Note: the PDK is modified. The flow below ran on ASAP7 with modified .lib files, in which the cells' delays, pin capacitances and power were randomly rescaled. The results are therefore not those of the original ASAP7. The other PDK files (.lef, .gds, wire RC) are unchanged.

$ cat src/rtl/regfile_scoreboard_if.sv
// Read, writeback and issue signals of the register file with its busy scoreboard.
// The master modport drives addresses and writes. The slave modport returns read data and busy flags.
interface regfile_scoreboard_if #(
    parameter int DATA_W = 32,
    parameter int ADDR_W = 5
);
    logic [ADDR_W-1:0] rd_addr1;
    logic [ADDR_W-1:0] rd_addr2;
    logic [DATA_W-1:0] rd_data1;
    logic [DATA_W-1:0] rd_data2;
    logic              rd_busy1;
    logic              rd_busy2;
    logic              wr_en;
    logic [ADDR_W-1:0] wr_addr;
    logic [DATA_W-1:0] wr_data;
    logic              set_busy;
    logic [ADDR_W-1:0] set_addr;
    logic              any_busy;

    modport master (
        output rd_addr1, rd_addr2, wr_en, wr_addr, wr_data, set_busy, set_addr,
        input  rd_data1, rd_data2, rd_busy1, rd_busy2, any_busy
    );

    modport slave (
        input  rd_addr1, rd_addr2, wr_en, wr_addr, wr_data, set_busy, set_addr,
        output rd_data1, rd_data2, rd_busy1, rd_busy2, any_busy
    );
endinterface

$ cat src/rtl/regfile_scoreboard.sv
// Register file with two combinational read ports, one write port and write-to-read bypass.
// A per-register busy scoreboard is set at issue and cleared at writeback.
module regfile_scoreboard #(
    parameter int DATA_W   = 32,
    parameter int ADDR_W   = 5,
    parameter int ZERO_REG = 1
) (
    input  logic                 clk,
    input  logic                 rst_n,
    regfile_scoreboard_if.slave  rf
);
    localparam int NUM_REGS = 2 ** ADDR_W;
    localparam bit zeroEn   = (ZERO_REG != 0);

    logic [DATA_W-1:0]   regMem [NUM_REGS];
    logic [NUM_REGS-1:0] busyQ;
    logic [NUM_REGS-1:0] busyNext;
    logic                writeOk;
    logic                setOk;
    logic                zeroHit1;
    logic                zeroHit2;
    logic                wrHit1;
    logic                wrHit2;

    assign writeOk = rf.wr_en && !(zeroEn && (rf.wr_addr == '0));
    assign setOk   = rf.set_busy && !(zeroEn && (rf.set_addr == '0));

    // The bypass is gated by rst_n so the read ports return 0 for the whole time reset is held.
    assign zeroHit1 = zeroEn && (rf.rd_addr1 == '0);
    assign zeroHit2 = zeroEn && (rf.rd_addr2 == '0);
    assign wrHit1   = rst_n && rf.wr_en && (rf.wr_addr == rf.rd_addr1);
    assign wrHit2   = rst_n && rf.wr_en && (rf.wr_addr == rf.rd_addr2);

    always_comb begin
        busyNext = busyQ;
        if (rf.wr_en) begin
            busyNext[rf.wr_addr] = 1'b0;
        end
        // Set is applied after clear: a new producer issued while the old one retires keeps the bit busy.
        if (setOk) begin
            busyNext[rf.set_addr] = 1'b1;
        end
        if (zeroEn) begin
            busyNext[0] = 1'b0;
        end
    end

    always_ff @(posedge clk or negedge rst_n) begin
        if (!rst_n) begin
            for (int i = 0; i < NUM_REGS; i++) begin
                regMem[i] <= '0;
            end
            busyQ <= '0;
        end else begin
            if (writeOk) begin
                regMem[rf.wr_addr] <= rf.wr_data;
            end
            busyQ <= busyNext;
        end
    end

    always_comb begin
        rf.rd_data1 = regMem[rf.rd_addr1];
        if (zeroHit1) begin
            rf.rd_data1 = '0;
        end else if (wrHit1) begin
            rf.rd_data1 = rf.wr_data;
        end
    end

    always_comb begin
        rf.rd_data2 = regMem[rf.rd_addr2];
        if (zeroHit2) begin
            rf.rd_data2 = '0;
        end else if (wrHit2) begin
            rf.rd_data2 = rf.wr_data;
        end
    end

    assign rf.rd_busy1 = busyQ[rf.rd_addr1] && !wrHit1;
    assign rf.rd_busy2 = busyQ[rf.rd_addr2] && !wrHit2;
    assign rf.any_busy = |busyQ;
endmodule

$ cat src/flat_wrapper.sv
// flat-port wrapper written by rule: the top's interface ports become plain ports
module regfile_scoreboard_flat 
#(
    parameter int DATA_W   = 32,
    parameter int ADDR_W   = 5,
    parameter int ZERO_REG = 1
)
  (clk, rst_n, rf_rd_addr1, rf_rd_addr2, rf_wr_en, rf_wr_addr, rf_wr_data, rf_set_busy, rf_set_addr, rf_rd_data1, rf_rd_data2, rf_rd_busy1, rf_rd_busy2, rf_any_busy);
  regfile_scoreboard_if #(.DATA_W(DATA_W), .ADDR_W(ADDR_W)) rf_i ();
  input  logic clk;
  input  logic rst_n;
  input wire logic [$bits(rf_i.rd_addr1)-1:0] rf_rd_addr1;
  input wire logic [$bits(rf_i.rd_addr2)-1:0] rf_rd_addr2;
  input wire logic [$bits(rf_i.wr_en)-1:0] rf_wr_en;
  input wire logic [$bits(rf_i.wr_addr)-1:0] rf_wr_addr;
  input wire logic [$bits(rf_i.wr_data)-1:0] rf_wr_data;
  input wire logic [$bits(rf_i.set_busy)-1:0] rf_set_busy;
  input wire logic [$bits(rf_i.set_addr)-1:0] rf_set_addr;
  output wire logic [$bits(rf_i.rd_data1)-1:0] rf_rd_data1;
  output wire logic [$bits(rf_i.rd_data2)-1:0] rf_rd_data2;
  output wire logic [$bits(rf_i.rd_busy1)-1:0] rf_rd_busy1;
  output wire logic [$bits(rf_i.rd_busy2)-1:0] rf_rd_busy2;
  output wire logic [$bits(rf_i.any_busy)-1:0] rf_any_busy;
  assign rf_i.rd_addr1 = rf_rd_addr1;
  assign rf_i.rd_addr2 = rf_rd_addr2;
  assign rf_i.wr_en = rf_wr_en;
  assign rf_i.wr_addr = rf_wr_addr;
  assign rf_i.wr_data = rf_wr_data;
  assign rf_i.set_busy = rf_set_busy;
  assign rf_i.set_addr = rf_set_addr;
  assign rf_rd_data1 = rf_i.rd_data1;
  assign rf_rd_data2 = rf_i.rd_data2;
  assign rf_rd_busy1 = rf_i.rd_busy1;
  assign rf_rd_busy2 = rf_i.rd_busy2;
  assign rf_any_busy = rf_i.any_busy;
  regfile_scoreboard #(.DATA_W(DATA_W), .ADDR_W(ADDR_W), .ZERO_REG(ZERO_REG)) u_core (.clk(clk), .rst_n(rst_n), .rf(rf_i));
endmodule
$ cat config.mk
export PLATFORM = asap7
export DESIGN_NAME = regfile_scoreboard_flat
export DESIGN_NICKNAME = d
export VERILOG_FILES = /design/src/rtl/regfile_scoreboard_if.sv /design/src/rtl/regfile_scoreboard.sv /design/src/flat_wrapper.sv
export SDC_FILE = /design/constraint.sdc
export NUM_CORES = 2
export LEC_CHECK = 0
export BUFFER_PORTS_ARGS = -buffer_cell BUFx2_ASAP7_75t_R
export CAP_MARGIN = 10
export CORE_MARGIN = 1
export CORE_UTILIZATION = 50
export CORNER = TC
export DETAILED_ROUTE_END_ITERATION = 10
export GPL_TIMING_DRIVEN = 1
export PLACE_DENSITY = 0.68
export REMOVE_ABC_BUFFERS = 1
export SLEW_MARGIN = 20
export SYNTH_ARGS = -nofsm -noshare
export SYNTH_HDL_FRONTEND = slang
export SYNTH_SLANG_ARGS = --single-unit
export TC_NLDM_LIB_FILES = /design/modified/asap7sc7p5t_AO_RVT_TT_nldm_211120.lib /design/modified/asap7sc7p5t_INVBUF_RVT_TT_nldm_220122.lib /design/modified/asap7sc7p5t_OA_RVT_TT_nldm_211120.lib /design/modified/asap7sc7p5t_SIMPLE_RVT_TT_nldm_211120.lib /design/modified/asap7sc7p5t_SEQ_RVT_TT_nldm_220123.lib
$ cat constraint.sdc
# times in ps, capacitances in fF
create_clock -name clk -period 460 [get_ports clk]
set_input_delay 46 -clock clk [delete_from_list [all_inputs] [get_ports clk]]
set_output_delay 46 -clock clk [all_outputs]
set_load 0.5 [all_outputs]
$ cat asap7_excerpts/config.mk
# Excerpt of asap7/config.mk
# The design's config.mk overrides what is set with ?=.
export DONT_USE_CELLS          = *x1p*_ASAP7* *xp*_ASAP7*
export DONT_USE_CELLS          += SDF* ICG*
export IO_PLACER_H             ?= M4
export IO_PLACER_V             ?= M5
export MIN_ROUTING_LAYER       ?= M2
export MIN_CLK_ROUTING_LAYER   ?= M4
export MAX_ROUTING_LAYER       ?= M7
$ cat asap7_excerpts/tech.lef
# Excerpt of asap7/lef/asap7_tech_1x_201209.lef
LAYER M1
  TYPE ROUTING ;
  DIRECTION VERTICAL ;
  PITCH 0.036 ;
  WIDTH 0.018 ;
END M1
LAYER M2
  TYPE ROUTING ;
  DIRECTION HORIZONTAL ;
  WIDTH 0.018 ;
  PITCH 0.045 0.036 ;
END M2
LAYER M3
  TYPE ROUTING ;
  DIRECTION VERTICAL ;
  PITCH 0.036 ;
  WIDTH 0.018 ;
END M3
LAYER M4
  TYPE ROUTING ;
  DIRECTION HORIZONTAL ;
  PITCH 0.048 ;
  WIDTH 0.024 ;
END M4
LAYER M5
  TYPE ROUTING ;
  DIRECTION VERTICAL ;
  PITCH 0.048 ;
  WIDTH 0.024 ;
END M5
LAYER M6
  TYPE ROUTING ;
  DIRECTION HORIZONTAL ;
  PITCH 0.064 ;
  WIDTH 0.032 ;
END M6
LAYER M7
  TYPE ROUTING ;
  DIRECTION VERTICAL ;
  PITCH 0.064 ;
  WIDTH 0.032 ;
  TYPE ROUTING ;
  DIRECTION VERTICAL ;
END M7
# Excerpt of asap7/lef/asap7sc7p5t_28_R_1x_220121a.lef
SITE asap7sc7p5t
  CLASS CORE ;
  SIZE 0.054 BY 0.270 ;
END asap7sc7p5t
$ cat asap7_excerpts/setRC.tcl
# Excerpt of asap7/setRC.tcl
# Resistance in kohm and capacitance in fF, per um of wire. Final timing uses extracted values instead.
set_layer_rc -layer M2 -resistance 4.62311E-02 -capacitance 1.84542E-01
set_layer_rc -layer M3 -resistance 3.63251E-02 -capacitance 1.53955E-01
set_layer_rc -layer M4 -resistance 2.03083E-02 -capacitance 1.89434E-01
set_layer_rc -layer M5 -resistance 1.93005E-02 -capacitance 1.71593E-01
set_layer_rc -layer M6 -resistance 1.18619E-02 -capacitance 1.76146E-01
set_layer_rc -layer M7 -resistance 1.25311E-02 -capacitance 1.47030E-01
set_wire_rc -signal -resistance 3.23151E-02 -capacitance 1.73323E-01
set_wire_rc -clock -resistance 5.13971E-02 -capacitance 1.44549E-01
$ cat asap7_excerpts/modified/cells.lib
/* modified .lib: these are not the original PDK's values */
/* Excerpt of the modified library that the flow read. It holds, for a selection of cell families,
   the type with the most total area after synthesis. It also covers part of the worst setup path
   after synthesis. Delay tables are given for some arcs of that path, cut to the rows and columns
   near its slews and loads. Of an arc's conditions, only those that set its delay on the path are
   kept. The other tables are samples, cut to their first index points. All files have the units and
   conditions of the first. Other cells, attributes and tables are omitted. */
/* /design/modified/asap7sc7p5t_AO_RVT_TT_nldm_211120.lib (modified) */
library (asap7sc7p5t_AO_RVT_TT_nldm_211120) {
  delay_model : table_lookup;
  capacitive_load_unit (1,ff);
  leakage_power_unit : "1pW";
  time_unit : "1ps";
  voltage_unit : "1V";
  nom_voltage : 0.7;
  lu_table_template (delay_template_7x7_x1) {
    variable_1 : input_net_transition;
    variable_2 : total_output_net_capacitance;
  }
  power_lut_template (power_template_7x7_x1) {
    variable_1 : input_transition_time;
    variable_2 : total_output_net_capacitance;
  }
  cell (AO21x1_ASAP7_75t_R) {
    area : 0.08748;
    leakage_power () {
      value : 135.893;
    }
    pin (Y) {
      direction : output;
      function : "(A1 * A2) + (B)";
      timing () {
        related_pin : "A2";
        timing_sense : positive_unate;
        timing_type : combinational;
        cell_fall (delay_template_7x7_x1) {
          index_1 ("10, 20, 40");
          index_2 ("0.72, 1.44, 2.88");
          values ( \
            "19.3049, 22.174, 27.0436", \
            "22.1717, 25.0329, 29.9895", \
            "26.8623, 29.8463, 34.9755" \
          );
        }
      }
      internal_power () {
        related_pin : "B";
        when : "(!A1 * !A2)";
        rise_power (power_template_7x7_x1) {
          index_1 ("5, 10");
          index_2 ("0.72, 1.44");
          values ( \
            "0.118254, 0.122997", \
            "0.113387, 0.117862" \
          );
        }
      }
    }
    pin (A1) {
      direction : input;
      capacitance : 0.472621;
    }
    pin (A2) {
      direction : input;
      capacitance : 0.484517;
    }
    pin (B) {
      direction : input;
      capacitance : 0.485126;
    }
  }
}
/* /design/modified/asap7sc7p5t_INVBUF_RVT_TT_nldm_220122.lib (modified) */
library (asap7sc7p5t_INVBUF_RVT_TT_nldm_211120) {
  lu_table_template (delay_template_7x7_x1) {
    variable_1 : input_net_transition;
    variable_2 : total_output_net_capacitance;
  }
  cell (BUFx2_ASAP7_75t_R) {
    area : 0.0729;
    leakage_power () {
      value : 113.234;
    }
    pin (Y) {
      direction : output;
      function : "A";
    }
    pin (A) {
      direction : input;
      capacitance : 0.625106;
    }
  }
  cell (BUFx3_ASAP7_75t_R) {
    area : 0.08748;
    pin (Y) {
      direction : output;
      function : "A";
      timing () {
        related_pin : "A";
        timing_sense : positive_unate;
        timing_type : combinational;
        cell_fall (delay_template_7x7_x1) {
          index_1 ("10, 20, 40");
          index_2 ("2.88, 5.76, 11.52");
          values ( \
            "23.24, 27.4857, 35.0257", \
            "27.3871, 31.6093, 38.958", \
            "34.5301, 38.8922, 46.4603" \
          );
        }
      }
    }
    pin (A) {
      direction : input;
      capacitance : 0.73662;
    }
  }
  cell (BUFx6f_ASAP7_75t_R) {
    area : 0.1458;
    pin (Y) {
      direction : output;
      function : "A";
      timing () {
        related_pin : "A";
        timing_sense : positive_unate;
        timing_type : combinational;
        cell_fall (delay_template_7x7_x1) {
          index_1 ("5, 10");
          index_2 ("5.76, 11.52");
          values ( \
            "20.4579, 24.7064", \
            "22.5279, 26.7851" \
          );
        }
      }
    }
    pin (A) {
      direction : input;
      capacitance : 1.40736;
    }
  }
  cell (INVx1_ASAP7_75t_R) {
    area : 0.04374;
    leakage_power () {
      value : 51.6704;
    }
    pin (Y) {
      direction : output;
      function : "!A";
      timing () {
        related_pin : "A";
        timing_sense : negative_unate;
        timing_type : combinational;
        cell_rise (delay_template_7x7_x1) {
          index_1 ("5, 10");
          index_2 ("0.72, 1.44");
          values ( \
            "8.15044, 11.6127", \
            "10.2652, 13.7068" \
          );
        }
      }
    }
    pin (A) {
      direction : input;
      capacitance : 0.582732;
    }
  }
}
/* /design/modified/asap7sc7p5t_OA_RVT_TT_nldm_211120.lib (modified) */
library (asap7sc7p5t_OA_RVT_TT_nldm_211120) {
  lu_table_template (delay_template_7x7_x1) {
    variable_1 : input_net_transition;
    variable_2 : total_output_net_capacitance;
  }
  cell (OA211x2_ASAP7_75t_R) {
    area : 0.11664;
    leakage_power () {
      value : 172.706;
    }
    pin (Y) {
      direction : output;
      function : "(A1 * B * C) + (A2 * B * C)";
      timing () {
        related_pin : "A1";
        timing_sense : positive_unate;
        timing_type : combinational;
        cell_fall (delay_template_7x7_x1) {
          index_1 ("10, 20, 40, 80");
          index_2 ("1.44, 2.88");
          values ( \
            "59.2267, 66.3041", \
            "63.4433, 70.5582", \
            "72.385, 79.4075", \
            "87.1137, 94.5369" \
          );
        }
      }
      timing () {
        related_pin : "C";
        timing_sense : positive_unate;
        timing_type : combinational;
        when : "(A1 * A2 * B)";
        cell_fall (delay_template_7x7_x1) {
          index_1 ("10, 20, 40");
          index_2 ("1.44, 2.88");
          values ( \
            "69.5662, 76.9075", \
            "75.7872, 83.1206", \
            "89.5932, 96.9158" \
          );
        }
      }
    }
    pin (A1) {
      direction : input;
      capacitance : 0.409997;
    }
    pin (A2) {
      direction : input;
      capacitance : 0.434203;
    }
    pin (B) {
      direction : input;
      capacitance : 0.330802;
    }
    pin (C) {
      direction : input;
      capacitance : 0.339741;
    }
  }
}
/* /design/modified/asap7sc7p5t_SIMPLE_RVT_TT_nldm_211120.lib (modified) */
library (asap7sc7p5t_SIMPLE_RVT_TT_nldm_211120) {
  lu_table_template (delay_template_7x7_x1) {
    variable_1 : input_net_transition;
    variable_2 : total_output_net_capacitance;
  }
  power_lut_template (power_template_7x7_x1) {
    variable_1 : input_transition_time;
    variable_2 : total_output_net_capacitance;
  }
  cell (AND2x2_ASAP7_75t_R) {
    area : 0.08748;
    leakage_power () {
      value : 209.7;
    }
    pin (Y) {
      direction : output;
      function : "(A * B)";
      timing () {
        related_pin : "A";
        timing_sense : positive_unate;
        timing_type : combinational;
        cell_rise (delay_template_7x7_x1) {
          index_1 ("5, 10");
          index_2 ("1.44, 2.88, 5.76");
          values ( \
            "26.8816, 31.8385, 40.4508", \
            "28.5572, 33.4992, 42.1446" \
          );
        }
      }
    }
    pin (A) {
      direction : input;
      capacitance : 0.439827;
    }
    pin (B) {
      direction : input;
      capacitance : 0.478953;
    }
  }
  cell (NAND2x1_ASAP7_75t_R) {
    area : 0.08748;
    leakage_power () {
      value : 119.519;
    }
    pin (Y) {
      direction : output;
      function : "(!A) + (!B)";
      timing () {
        related_pin : "A";
        timing_sense : negative_unate;
        timing_type : combinational;
        cell_rise (delay_template_7x7_x1) {
          index_1 ("5, 10, 20");
          index_2 ("0.72, 1.44");
          values ( \
            "11.4148, 14.6754", \
            "13.3018, 16.6694", \
            "17.3258, 20.63" \
          );
        }
      }
    }
    pin (A) {
      direction : input;
      capacitance : 0.990183;
    }
    pin (B) {
      direction : input;
      capacitance : 0.990331;
    }
  }
  cell (NOR2x1_ASAP7_75t_R) {
    area : 0.08748;
    leakage_power () {
      value : 107.502;
    }
    pin (Y) {
      direction : output;
      function : "(!A * !B)";
      timing () {
        related_pin : "A";
        timing_sense : negative_unate;
        timing_type : combinational;
        cell_rise (delay_template_7x7_x1) {
          index_1 ("5, 10, 20");
          index_2 ("0.72, 1.44");
          values ( \
            "13.1046, 17.066", \
            "15.2276, 19.2204", \
            "18.5984, 23.0413" \
          );
        }
      }
      internal_power () {
        related_pin : "B";
        rise_power (power_template_7x7_x1) {
          index_1 ("5, 10, 20");
          index_2 ("0.72, 1.44");
          values ( \
            "0.25317, 0.258132", \
            "0.245144, 0.252778", \
            "0.239632, 0.243701" \
          );
        }
      }
    }
    pin (A) {
      direction : input;
      capacitance : 0.811102;
    }
    pin (B) {
      direction : input;
      capacitance : 0.823916;
    }
  }
  cell (OR3x1_ASAP7_75t_R) {
    area : 0.08748;
    pin (Y) {
      direction : output;
      function : "(A) + (B) + (C)";
      timing () {
        related_pin : "A";
        timing_sense : positive_unate;
        timing_type : combinational;
        cell_fall (delay_template_7x7_x1) {
          index_1 ("20, 40");
          index_2 ("0.72, 1.44");
          values ( \
            "51.0081, 57.1778", \
            "60.4203, 66.7295" \
          );
        }
      }
    }
    pin (A) {
      direction : input;
      capacitance : 0.609254;
    }
    pin (B) {
      direction : input;
      capacitance : 0.569654;
    }
    pin (C) {
      direction : input;
      capacitance : 0.569948;
    }
  }
  cell (OR4x1_ASAP7_75t_R) {
    area : 0.10206;
    leakage_power () {
      value : 95.0448;
    }
    pin (Y) {
      direction : output;
      function : "(A) + (B) + (C) + (D)";
    }
    pin (A) {
      direction : input;
      capacitance : 0.61406;
    }
    pin (B) {
      direction : input;
      capacitance : 0.568411;
    }
    pin (C) {
      direction : input;
      capacitance : 0.56421;
    }
    pin (D) {
      direction : input;
      capacitance : 0.584249;
    }
  }
  cell (TIEHIx1_ASAP7_75t_R) {
    area : 0.04374;
    leakage_power () {
      value : 1.0785;
    }
    pin (H) {
      direction : output;
      function : "1";
    }
  }
  cell (XNOR2x2_ASAP7_75t_R) {
    area : 0.16038;
    leakage_power () {
      value : 255.46;
    }
    pin (Y) {
      direction : output;
      function : "(A * B) + (!A * !B)";
      timing () {
        related_pin : "A";
        timing_sense : positive_unate;
        timing_type : combinational;
        when : "B";
        cell_rise (delay_template_7x7_x1) {
          index_1 ("5, 10");
          index_2 ("1.44, 2.88, 5.76");
          values ( \
            "31.5052, 36.8221, 45.953", \
            "33.1663, 38.4826, 47.6153" \
          );
        }
      }
    }
    pin (A) {
      direction : input;
      capacitance : 0.865663;
    }
    pin (B) {
      direction : input;
      capacitance : 0.83691;
    }
  }
}
/* /design/modified/asap7sc7p5t_SEQ_RVT_TT_nldm_220123.lib (modified) */
library (asap7sc7p5t_SEQ_RVT_TT_nldm_220123) {
  lu_table_template (delay_template_7x7) {
    variable_1 : input_net_transition;
    variable_2 : total_output_net_capacitance;
  }
  power_lut_template (passive_power_template_7x1) {
    variable_1 : input_transition_time;
  }
  cell (DFFASRHQNx1_ASAP7_75t_R) {
    area : 0.37908;
    leakage_power () {
      value : 369.35;
    }
    pin (QN) {
      direction : output;
      function : "IQN";
      timing () {
        related_pin : "CLK";
        timing_sense : non_unate;
        timing_type : rising_edge;
        cell_rise (delay_template_7x7) {
          index_1 ("5, 10");
          index_2 ("0.72, 1.44");
          values ( \
            "56.9275, 62.6846", \
            "58.8419, 64.5971" \
          );
        }
      }
    }
    pin (CLK) {
      direction : input;
      capacitance : 0.421238;
      internal_power () {
        when : "(!D * !RESETN * !SETN * !QN)";
        rise_power (passive_power_template_7x1) {
          index_1 ("5, 10, 20");
          values ( \
            "0.221622, 0.21921, 0.215159" \
          );
        }
      }
    }
    pin (D) {
      direction : input;
      capacitance : 0.511128;
    }
    pin (RESETN) {
      direction : input;
      capacitance : 0.673209;
    }
    pin (SETN) {
      direction : input;
      capacitance : 0.9823;
    }
    ff (IQN,IQNN) {
      clear : "!SETN";
      clocked_on : "CLK";
      next_state : "!D";
      preset : "!RESETN";
    }
  }
}
(results with the modified .lib)
After elaboration in Yosys (flattened, before gate mapping)
Index checks and enable logic that the tools add are counted.
W data, S select, Z words.
{"block": "word_totals", "wordCells": 93, "rom_bits": 0, "ff_bits": 1055, "mem_count": 0, "latch_bits": 0, "input_bits": 56, "mem_bits_rw": 0, "out_inout_bits": 67}
{"block": "classes", "multipliers": 0, "muxes": 23, "reduce_logical": 19, "shift": 0, "n_eq_ne": 2, "div_mod_pow": 0, "magnitude_cmp": 10, "n_addsub": 0, "n_bitwise": 6}
{"operator": "$bwmux W1024", "count": 1}
{"operator": "$mux W32", "count": 11}
{"operator": "$bmux W32 S5", "count": 2}
{"operator": "$demux W32 S5", "count": 1}
{"operator": "$and A32 B32 Y32", "count": 1}
{"operator": "$not A32 Y32", "count": 1}
{"operator": "$or A32 B32 Y32", "count": 1}
{"operator": "$reduce_or A31 Y1", "count": 1}
{"operator": "$lt A5 B6 Y1 const B", "count": 4}
{"operator": "$logic_not A5 Y1", "count": 4}
{"operator": "$ge A6 B6 Y1 const B", "count": 3}
{"operator": "$not A5 Y6", "count": 3}
{"operator": "$bmux W1 S5", "count": 2}
{"operator": "$demux W1 S5", "count": 2}
{"operator": "$eq A5 B5 Y1", "count": 2}
{"operator": "$ge A5 B1 Y1 const B", "count": 2}
{"operator": "$logic_and A1 B1 Y1", "count": 10}
{"operator": "$lt A6 B1 Y1 const B", "count": 1}
{"operator": "$logic_not A1 Y1", "count": 4}
{"operator": "$mux W1", "count": 4}

Depth between registers and ports, before layout
{"block": "logic_depth", "ltp_word": 9, "ltp_mapped": 11, "ltp_nobuf": 6}

Worst setup path after synthesis
Ideal clock, no wire load.
{"block": "synth_path", "path_type": "input-to-output", "startpoint": "input rf_rd_addr1[0]", "endpoint": "output rf_rd_data1[16]", "n_path_buf": 3, "stages": 8, "t_required_ps": 414.0, "setup_slack_ps": 8.9, "t_arrival_ps": 405.1, "cell_sequence": "BUFx6f BUFx3 BUFx3 OA211x2 OR3x1 OA211x2 OA211x2 AO21x1"}
{"block": "synth_via", "elab_chain_len": 6, "elab_cells_between_ends": 9, "classes_between": "eq/ne (1); mux (5); bitwise (1); reduce/logical (2)"}
{"item": "start, declared", "line": "flat_wrapper.sv:12", "text": "input wire logic [$bits(rf_i.rd_addr1)-1:0] rf_rd_addr1;"}
{"item": "$not A5 Y6 (not written as such)", "line": "regfile_scoreboard.sv:63", "text": "rf.rd_data1 = regMem[rf.rd_addr1];"}
{"item": "$bmux W32 S5", "line": "regfile_scoreboard.sv:63"}
{"item": "$mux W32 (not written as such) (2 in a row)", "line": "regfile_scoreboard.sv:63"}
{"item": "$mux W32", "line": "regfile_scoreboard.sv:66", "text": "end else if (wrHit1) begin"}
{"item": "$mux W32 *", "line": "regfile_scoreboard.sv:64", "text": "if (zeroHit1) begin"}
{"item": "end, declared", "line": "flat_wrapper.sv:19", "text": "output wire logic [$bits(rf_i.rd_data1)-1:0] rf_rd_data1;"}
Mark *: on every way between the ends. The rest lies on a longest branch, timed or not. The select of a mux whose other input is x is not followed.

Final worst setup path
{"block": "layout_path", "startpoint": "register u_core.regMem[899] (netlist name)", "endpoint": "output rf_rd_data1[3]"}
{"block": "layout_via", "elab_chain_len": 5}
{"item": "start, declared", "line": "regfile_scoreboard.sv:15", "text": "logic [DATA_W-1:0] regMem [NUM_REGS];"}
{"item": "start signal, assigned by index", "line": "regfile_scoreboard.sv:56", "text": "regMem[rf.wr_addr] <= rf.wr_data;"}
{"item": "$bmux W32 S5", "line": "regfile_scoreboard.sv:63"}
{"item": "$mux W32 (not written as such) (2 in a row)", "line": "regfile_scoreboard.sv:63"}
{"item": "$mux W32", "line": "regfile_scoreboard.sv:66"}
{"item": "$mux W32", "line": "regfile_scoreboard.sv:64"}
No other way between the ends. The select of a mux whose other input is x is not followed.

Use of the excerpt's cells after synthesis
{"cell_type": "DFFASRHQNx1", "count": 1023, "total_area_um2": 387.799}
{"cell_type": "AO21x1", "count": 1237, "total_area_um2": 108.213}
{"cell_type": "NOR2x1", "count": 1094, "total_area_um2": 95.703}
{"cell_type": "OA211x2", "count": 797, "total_area_um2": 92.962}
{"cell_type": "NAND2x1", "count": 735, "total_area_um2": 64.298}
{"cell_type": "BUFx2", "count": 695, "total_area_um2": 50.666}
{"cell_type": "INVx1", "count": 439, "total_area_um2": 19.202}
{"cell_type": "AND2x2", "count": 148, "total_area_um2": 12.947}
{"cell_type": "OR4x1", "count": 108, "total_area_um2": 11.022}
{"cell_type": "OR3x1", "count": 73, "total_area_um2": 6.386}
{"cell_type": "BUFx3", "count": 36, "total_area_um2": 3.149}
{"cell_type": "XNOR2x2", "count": 4, "total_area_um2": 0.642}
{"cell_type": "BUFx6f", "count": 3, "total_area_um2": 0.437}
{"cell_type": "TIEHIx1", "count": 1, "total_area_um2": 0.044}
{"cell_type": "other types (21)", "count": 821, "total_area_um2": 103.737}
{"cell_type": "total", "count": 7214, "total_area_um2": 957.206}

Slew, load and delay along the worst setup path after synthesis
Ideal clock, no wire load.
{"block": "synth_launch", "path_type": "input-to-output", "port_arrival_ps": 46.0}
{"cell_type": "BUFx6f", "pins": "A->Y", "edge_in_out": "fall->fall", "input_transition_ps": 0.0, "fanout": 9, "output_load_fF": 9.46, "cell_delay_ps": 21.1}
{"cell_type": "BUFx3", "pins": "A->Y", "edge_in_out": "fall->fall", "input_transition_ps": 17.4, "fanout": 10, "output_load_fF": 5.73, "cell_delay_ps": 30.5}
{"cell_type": "BUFx3", "pins": "A->Y", "edge_in_out": "fall->fall", "input_transition_ps": 19.7, "fanout": 10, "output_load_fF": 7.68, "cell_delay_ps": 34.0}
{"cell_type": "OA211x2", "pins": "C->Y", "edge_in_out": "fall->fall", "input_transition_ps": 24.5, "fanout": 1, "output_load_fF": 0.61, "cell_delay_ps": 74.7}
{"cell_type": "OR3x1", "pins": "A->Y", "edge_in_out": "fall->fall", "input_transition_ps": 22.9, "fanout": 1, "output_load_fF": 0.33, "cell_delay_ps": 49.0}
{"cell_type": "OA211x2", "pins": "C->Y", "edge_in_out": "fall->fall", "input_transition_ps": 16.8, "fanout": 1, "output_load_fF": 0.41, "cell_delay_ps": 68.5}
{"cell_type": "OA211x2", "pins": "A1->Y", "edge_in_out": "fall->fall", "input_transition_ps": 21.7, "fanout": 1, "output_load_fF": 0.48, "cell_delay_ps": 59.5}
{"cell_type": "AO21x1", "pins": "A2->Y", "edge_in_out": "fall->fall", "input_transition_ps": 22.2, "fanout": 1, "output_load_fF": 0.50, "cell_delay_ps": 21.8}
{"block": "synth_path_end", "t_arrival_ps": 405.1, "t_required_ps": 414.0, "setup_slack_ps": 8.9}

(results with the modified .lib)
==> flow_summary.html <==
<table>
<tr><th>Metric</th><th>Value</th></tr>
<tr><th colspan="2">Clock network</th></tr>
<tr><td>Total clock buffers created by CTS</td><td>51</td></tr>
<tr><td>Register clock-pin slew on the reported worst setup and hold paths</td><td>a little over 20 ps</td></tr>
<tr><td>Clock Tree Buf Depth</td><td>3</td></tr>
<tr><td>Root buffer cell</td><td>BUFx16f_ASAP7_75t_R</td></tr>
<tr><td>TritonCTS clock tree</td><td>built</td></tr>
<tr><td>CTS HTree Levels</td><td>2</td></tr>
<tr><td>CTS Sinks</td><td>about 1,000</td></tr>
<tr><td>Worst skew pair latency</td><td>approximately 110 ps</td></tr>
<tr><th colspan="2">Worst setup path</th></tr>
<tr><td>Maximum fanout along the worst path</td><td>2</td></tr>
<tr><td>Type of origin of the critical path</td><td>register</td></tr>
<tr><td>Type of destination of the critical path</td><td>output pin</td></tr>
<tr><td>Critical setup path kind</td><td>reg -&gt; out</td></tr>
<tr><td>Critical path data arrival time</td><td>about 540 ps</td></tr>
<tr><td>Required time worst endpoint</td><td>414 ps</td></tr>
<tr><td>Crit-path max cell delay</td><td>84 ps</td></tr>
<tr><td>Ordered cell list for the critical path</td><td>NAND2x1, OA211x2, OA21x2, OR4x1, OA211x2, OA31x2, BUFx3</td></tr>
<tr><td>Slowest CP cell</td><td>OA211x2_ASAP7_75t_R</td></tr>
<tr><td>CP most frequent cell</td><td>OA211x2_ASAP7_75t_R</td></tr>
<tr><th colspan="2">Run</th></tr>
<tr><td>Max-Cap Viols</td><td>0</td></tr>
<tr><th colspan="2">Global routing</th></tr>
<tr><td>M4 track demand over resource</td><td>0.0516</td></tr>
<tr><td>Total track usage</td><td>0.169</td></tr>
<tr><td>Global routing M2 resource utilization</td><td>0.397</td></tr>
<tr><td>Busiest layer in global routing</td><td>M2</td></tr>
<tr><td>Global-route wire length before repair</td><td>between 40 and 50 mm</td></tr>
<tr><td>GR Util M3</td><td>0.351</td></tr>
<tr><td>Remaining Overflow, GRT</td><td>0</td></tr>
<tr><td>Vias in the first global route</td><td>roughly 66,000</td></tr>
<tr><td>Largest net degree at the start of global routing</td><td>about 110</td></tr>
<tr><th colspan="2">Power and ir drop</th></tr>
<tr><td>Proportion of power drawn by flip-flops and latches</td><td>0.402</td></tr>
<tr><td>Switch share</td><td>0.339</td></tr>
<tr><td>Relative contribution of combinational cells to total power</td><td>0.351</td></tr>
<tr><td>Power dissipated by switching net loads</td><td>approximately 2.8 mW</td></tr>
<tr><td>Power per cell area</td><td>~7600 nW/µm²</td></tr>
<tr><td>Total power consumption of the routed design</td><td>between 8 and 9 mW</td></tr>
<tr><td>Part of the total power dissipated in the clock network</td><td>0.248</td></tr>
<tr><td>Leakage power</td><td>827 nW</td></tr>
<tr><td>VDD IR max</td><td>roughly 0.0070 V</td></tr>
<tr><td>Total internal power</td><td>roughly 5.4 mW</td></tr>
<tr><th colspan="2">Run status</th></tr>
<tr><td>Outcome</td><td>finished with violations</td></tr>
<tr><td>Failing checks</td><td>negative setup slack</td></tr>
<tr><th colspan="2">STA</th></tr>
<tr><td>Unrepaired setup endpoints after global routing</td><td>true</td></tr>
<tr><td>Max-slew headroom</td><td>0.157</td></tr>
<tr><td>Fin worst setup slack</td><td>-128 ps</td></tr>
<tr><td>Final setup skew</td><td>0 ps</td></tr>
<tr><td>Final clock period utilization by the worst path</td><td>1.28</td></tr>
<tr><td>Clock period minus final worst setup slack</td><td>588 ps</td></tr>
<tr><td>Measured slew at the worst slew-check pin</td><td>270 ps</td></tr>
<tr><td>Setup TNS</td><td>-6564 ps</td></tr>
<tr><td>Setup-violating endpoint count in the final report</td><td>66</td></tr>
<tr><td>Final Max Slew Viols</td><td>0</td></tr>
<tr><td>Fin. Hold Viols</td><td>0</td></tr>
<tr><td>Maximum clock frequency</td><td>roughly 1700 MHz</td></tr>
<tr><th colspan="2">Detailed routing</th></tr>
<tr><td>Via count</td><td>a little under 80,000</td></tr>
<tr><td>DR DRC count</td><td>0</td></tr>
<tr><td>Detailed Routing Iterations Pass 1</td><td>7</td></tr>
<tr><td>Routed WL</td><td>30.6 mm</td></tr>
<tr><td>Number of DRC violations after detailed-routing iteration 0</td><td>roughly 2,600</td></tr>
<tr><td>Number of routed nets with antenna violations</td><td>0</td></tr>
<tr><td>Routed length per placed instance</td><td>3.43 µm</td></tr>
<tr><td>Via density per instance</td><td>approximately 8.8</td></tr>
<tr><th colspan="2">Placed design</th></tr>
<tr><td>Routability-driven placement congestion ratio</td><td>approximately 0.62</td></tr>
<tr><td>Post-placement cell count</td><td>just under 9,000</td></tr>
<tr><td>Worst Setup Slack post-DPL</td><td>-117 ps</td></tr>
<tr><td>IO Port Bufs</td><td>between 100 and 150</td></tr>
<tr><td>Hpwl dp</td><td>between 15 and 20 mm</td></tr>
<tr><th colspan="2">Synth</th></tr>
<tr><td>Summed instance area of the synthesized netlist</td><td>approximately 960 µm²</td></tr>
<tr><td>Warnings, synthesis</td><td>1</td></tr>
<tr><td>Number of instances in the synthesized netlist</td><td>just over 7,000</td></tr>
<tr><td>Register bit count reported by yosys</td><td>1,023</td></tr>
<tr><td>Leading area contributor after synthesis</td><td>DFFASRHQNx1_ASAP7_75t_R</td></tr>
<tr><td>Post-synthesis sequential area ratio</td><td>0.405</td></tr>
<tr><td>Avg Inst Size Synth</td><td>approximately 0.13 µm²</td></tr>
<tr><td>Count of different cell masters after synthesis</td><td>35</td></tr>
<tr><td>Top cells by area, synth</td><td>DFFASRHQNx1_ASAP7_75t_R 41%, AO21x1_ASAP7_75t_R 11%, NOR2x1_ASAP7_75t_R 10%</td></tr>
<tr><td>Commonest cells post-synth</td><td>1,237 x AO21x1_ASAP7_75t_R, 1,094 x NOR2x1_ASAP7_75t_R, 1,023 x DFFASRHQNx1_ASAP7_75t_R, 797 x OA211x2_ASAP7_75t_R, 735 x NAND2x1_ASAP7_75t_R</td></tr>
<tr><td>Synth async-reset ratio</td><td>1.00</td></tr>
<tr><td>Top_reg_cell synth</td><td>DFFASRHQNx1_ASAP7_75t_R</td></tr>
<tr><td>Area share of the largest cell type after synthesis</td><td>0.405</td></tr>
<tr><td>Top-count cell post-synth</td><td>AO21x1_ASAP7_75t_R</td></tr>
<tr><th colspan="2">Cells and area</th></tr>
<tr><td>Antenna Diode Count</td><td>0</td></tr>
<tr><td>Utilization after layout</td><td>0.570</td></tr>
<tr><td>Area Growth Syn to Fin</td><td>13.1%</td></tr>
<tr><td>Total number of nets in the final design</td><td>8,545</td></tr>
<tr><td>Fraction of final layout cells with drive strength greater than 1</td><td>0.286</td></tr>
<tr><td>Number of filler instances in the final layout</td><td>slightly below 10,000</td></tr>
<tr><td>Number of cells in the finished layout apart from fillers</td><td>8,934</td></tr>
<tr><th colspan="2">Floorplan</th></tr>
<tr><td>Starting density of the core</td><td>0.504</td></tr>
<tr><td>Site row count</td><td>161</td></tr>
<tr><td>I/O pins</td><td>123</td></tr>
<tr><td>Width of the die</td><td>roughly 46 µm</td></tr>
<tr><td>Die area</td><td>between 2000 and 2500 µm²</td></tr>
<tr><td>Core Box Area</td><td>roughly 1900 µm²</td></tr>
<tr><td>Vert. Die Dim</td><td>between 40 and 50 µm</td></tr>
<tr><th colspan="2">Hold path</th></tr>
<tr><td>Class of the most critical hold timing path</td><td>in -&gt; async</td></tr>
</table>
timing repair:
action,CTS,global route
endpoints found under the hold margin,782,0
cloned,0,1
pin swaps,307,118
hold buffers,84,0
setup buffers,76,33
gates resized for setup,68,33
setup endpoints to repair,67,67
routing by layer:
layer,wire [µm],vias up
M1,-,26300
M2,9340,44100
M3,15100,7756
M4,5350,648
M5,863,14
M6,22,2
M7,3,-
critical path, delay by kind of cell (launching register included):
family	cells	cell delay, ps
buffers and inverters	1	24
AND/OR/NAND/NOR	2	85
flip-flops	1	72
AO/OA/AOI/OAI	4	247
cells in the final DEF, fill, tap and decap left out, types with 5 or more instances in the layout:
cell type                instances
OA31x2_ASAP7_75t_R              59
BUFx16f_ASAP7_75t_R              6
BUFx3_ASAP7_75t_R              605
OAI22x1_ASAP7_75t_R             32
OAI21x1_ASAP7_75t_R             40
AND4x1_ASAP7_75t_R              13
OA33x2_ASAP7_75t_R              26
DFFASRHQNx1_ASAP7_75t_R       1023
AO21x1_ASAP7_75t_R            1237
OR2x2_ASAP7_75t_R              123
AOI22x1_ASAP7_75t_R              5
NAND2x1_ASAP7_75t_R            735
BUFx2_ASAP7_75t_R              130
NOR2x1_ASAP7_75t_R            1094
OA211x2_ASAP7_75t_R            797
AND2x2_ASAP7_75t_R             144
INVx1_ASAP7_75t_R              428
INVx2_ASAP7_75t_R                9
BUFx4f_ASAP7_75t_R              10
INVx5_ASAP7_75t_R                5
TIEHIx1_ASAP7_75t_R           1023
AO32x1_ASAP7_75t_R              25
AO221x1_ASAP7_75t_R             35
AND3x1_ASAP7_75t_R              82
OR4x1_ASAP7_75t_R              108
OR3x1_ASAP7_75t_R               73
BUFx5_ASAP7_75t_R                6
BUFx24_ASAP7_75t_R              60
BUFx6f_ASAP7_75t_R             177
OA21x2_ASAP7_75t_R             224
INVx3_ASAP7_75t_R               13
AOI211x1_ASAP7_75t_R           135
INVx4_ASAP7_75t_R               10
BUFx8_ASAP7_75t_R                5
final timing paths:
path | from | end | slack (ps) | cells past startpoint
setup reg to reg | u_core.regMem[341] | u_core.regMem[341] | 262 | 5
max in group asynchronous | rst_n | u_core.regMem[819] | 89 | 6
setup / recovery | u_core.regMem[899] | rf_rd_data1[3] | -128 | 7
hold / removal | rst_n | u_core.regMem[390] | 18 | 4
min in group clk | rf_wr_data[23] | u_core.regMem[823] | 18 | 4
hold reg to reg | u_core.busyQ[24] | u_core.busyQ[24] | 76 | 1
stage by stage:
| step | cell area (µm²) | hold WS (ps) |
|---|---|---|
| global route | 1080 | 9.15 |
| global placement | 1040 | 76.0 |
| finish | 1080 | 17.9 |
| floorplan | 946 | 22.5 |
| CTS | 1080 | 0.896 |
| detailed placement | 1040 | 74.4 |
power groups by stage:
stage	Combinational (mW)	Clock, mW	Sequential, mW
after floorplan	2.05	0	3.28
after global placement	2.66	0	3.34
after detailed placement	2.69	0	3.34
after CTS	2.80	2.02	3.29
after global routing	2.99	2.10	3.33
final	2.87	2.03	3.29
sequential cells by signal, indices dropped and copies added (netlist names):
register       cells
u_core.busyQ      31
u_core.regMem    992
cell type report:
class,instances,area (µm²),share of cell area
flip-flops and latches,1023,388,0.358
clock buffers,68,25.3,0.0234
tie cells,1023,44.7,0.0413
multi-input cells,5008,495,0.457
inverters,442,19.8,0.0183
well taps,403,11.8,0.0109
clock inverters,27,2.49,0.00230
repair buffers,940,95.8,0.0885
cells by family (layout without fill, tap and decap cells):
| logic type | count (synthesis) | in the layout | share of synthesized area |
|---|---|---|---|
| XOR/XNOR | 4 | 4 | 0.000670 |
| AO/OA/AOI/OAI | 2622 | 2622 | 0.296 |
| other | 1 | 1023 | 0.0000457 |
| flip-flops | 1023 | 1023 | 0.405 |
| buffers and inverters | 1182 | 1477 | 0.0784 |
| AND/OR/NAND/NOR | 2382 | 2382 | 0.220 |
Power figures use the tool's default switching activity.
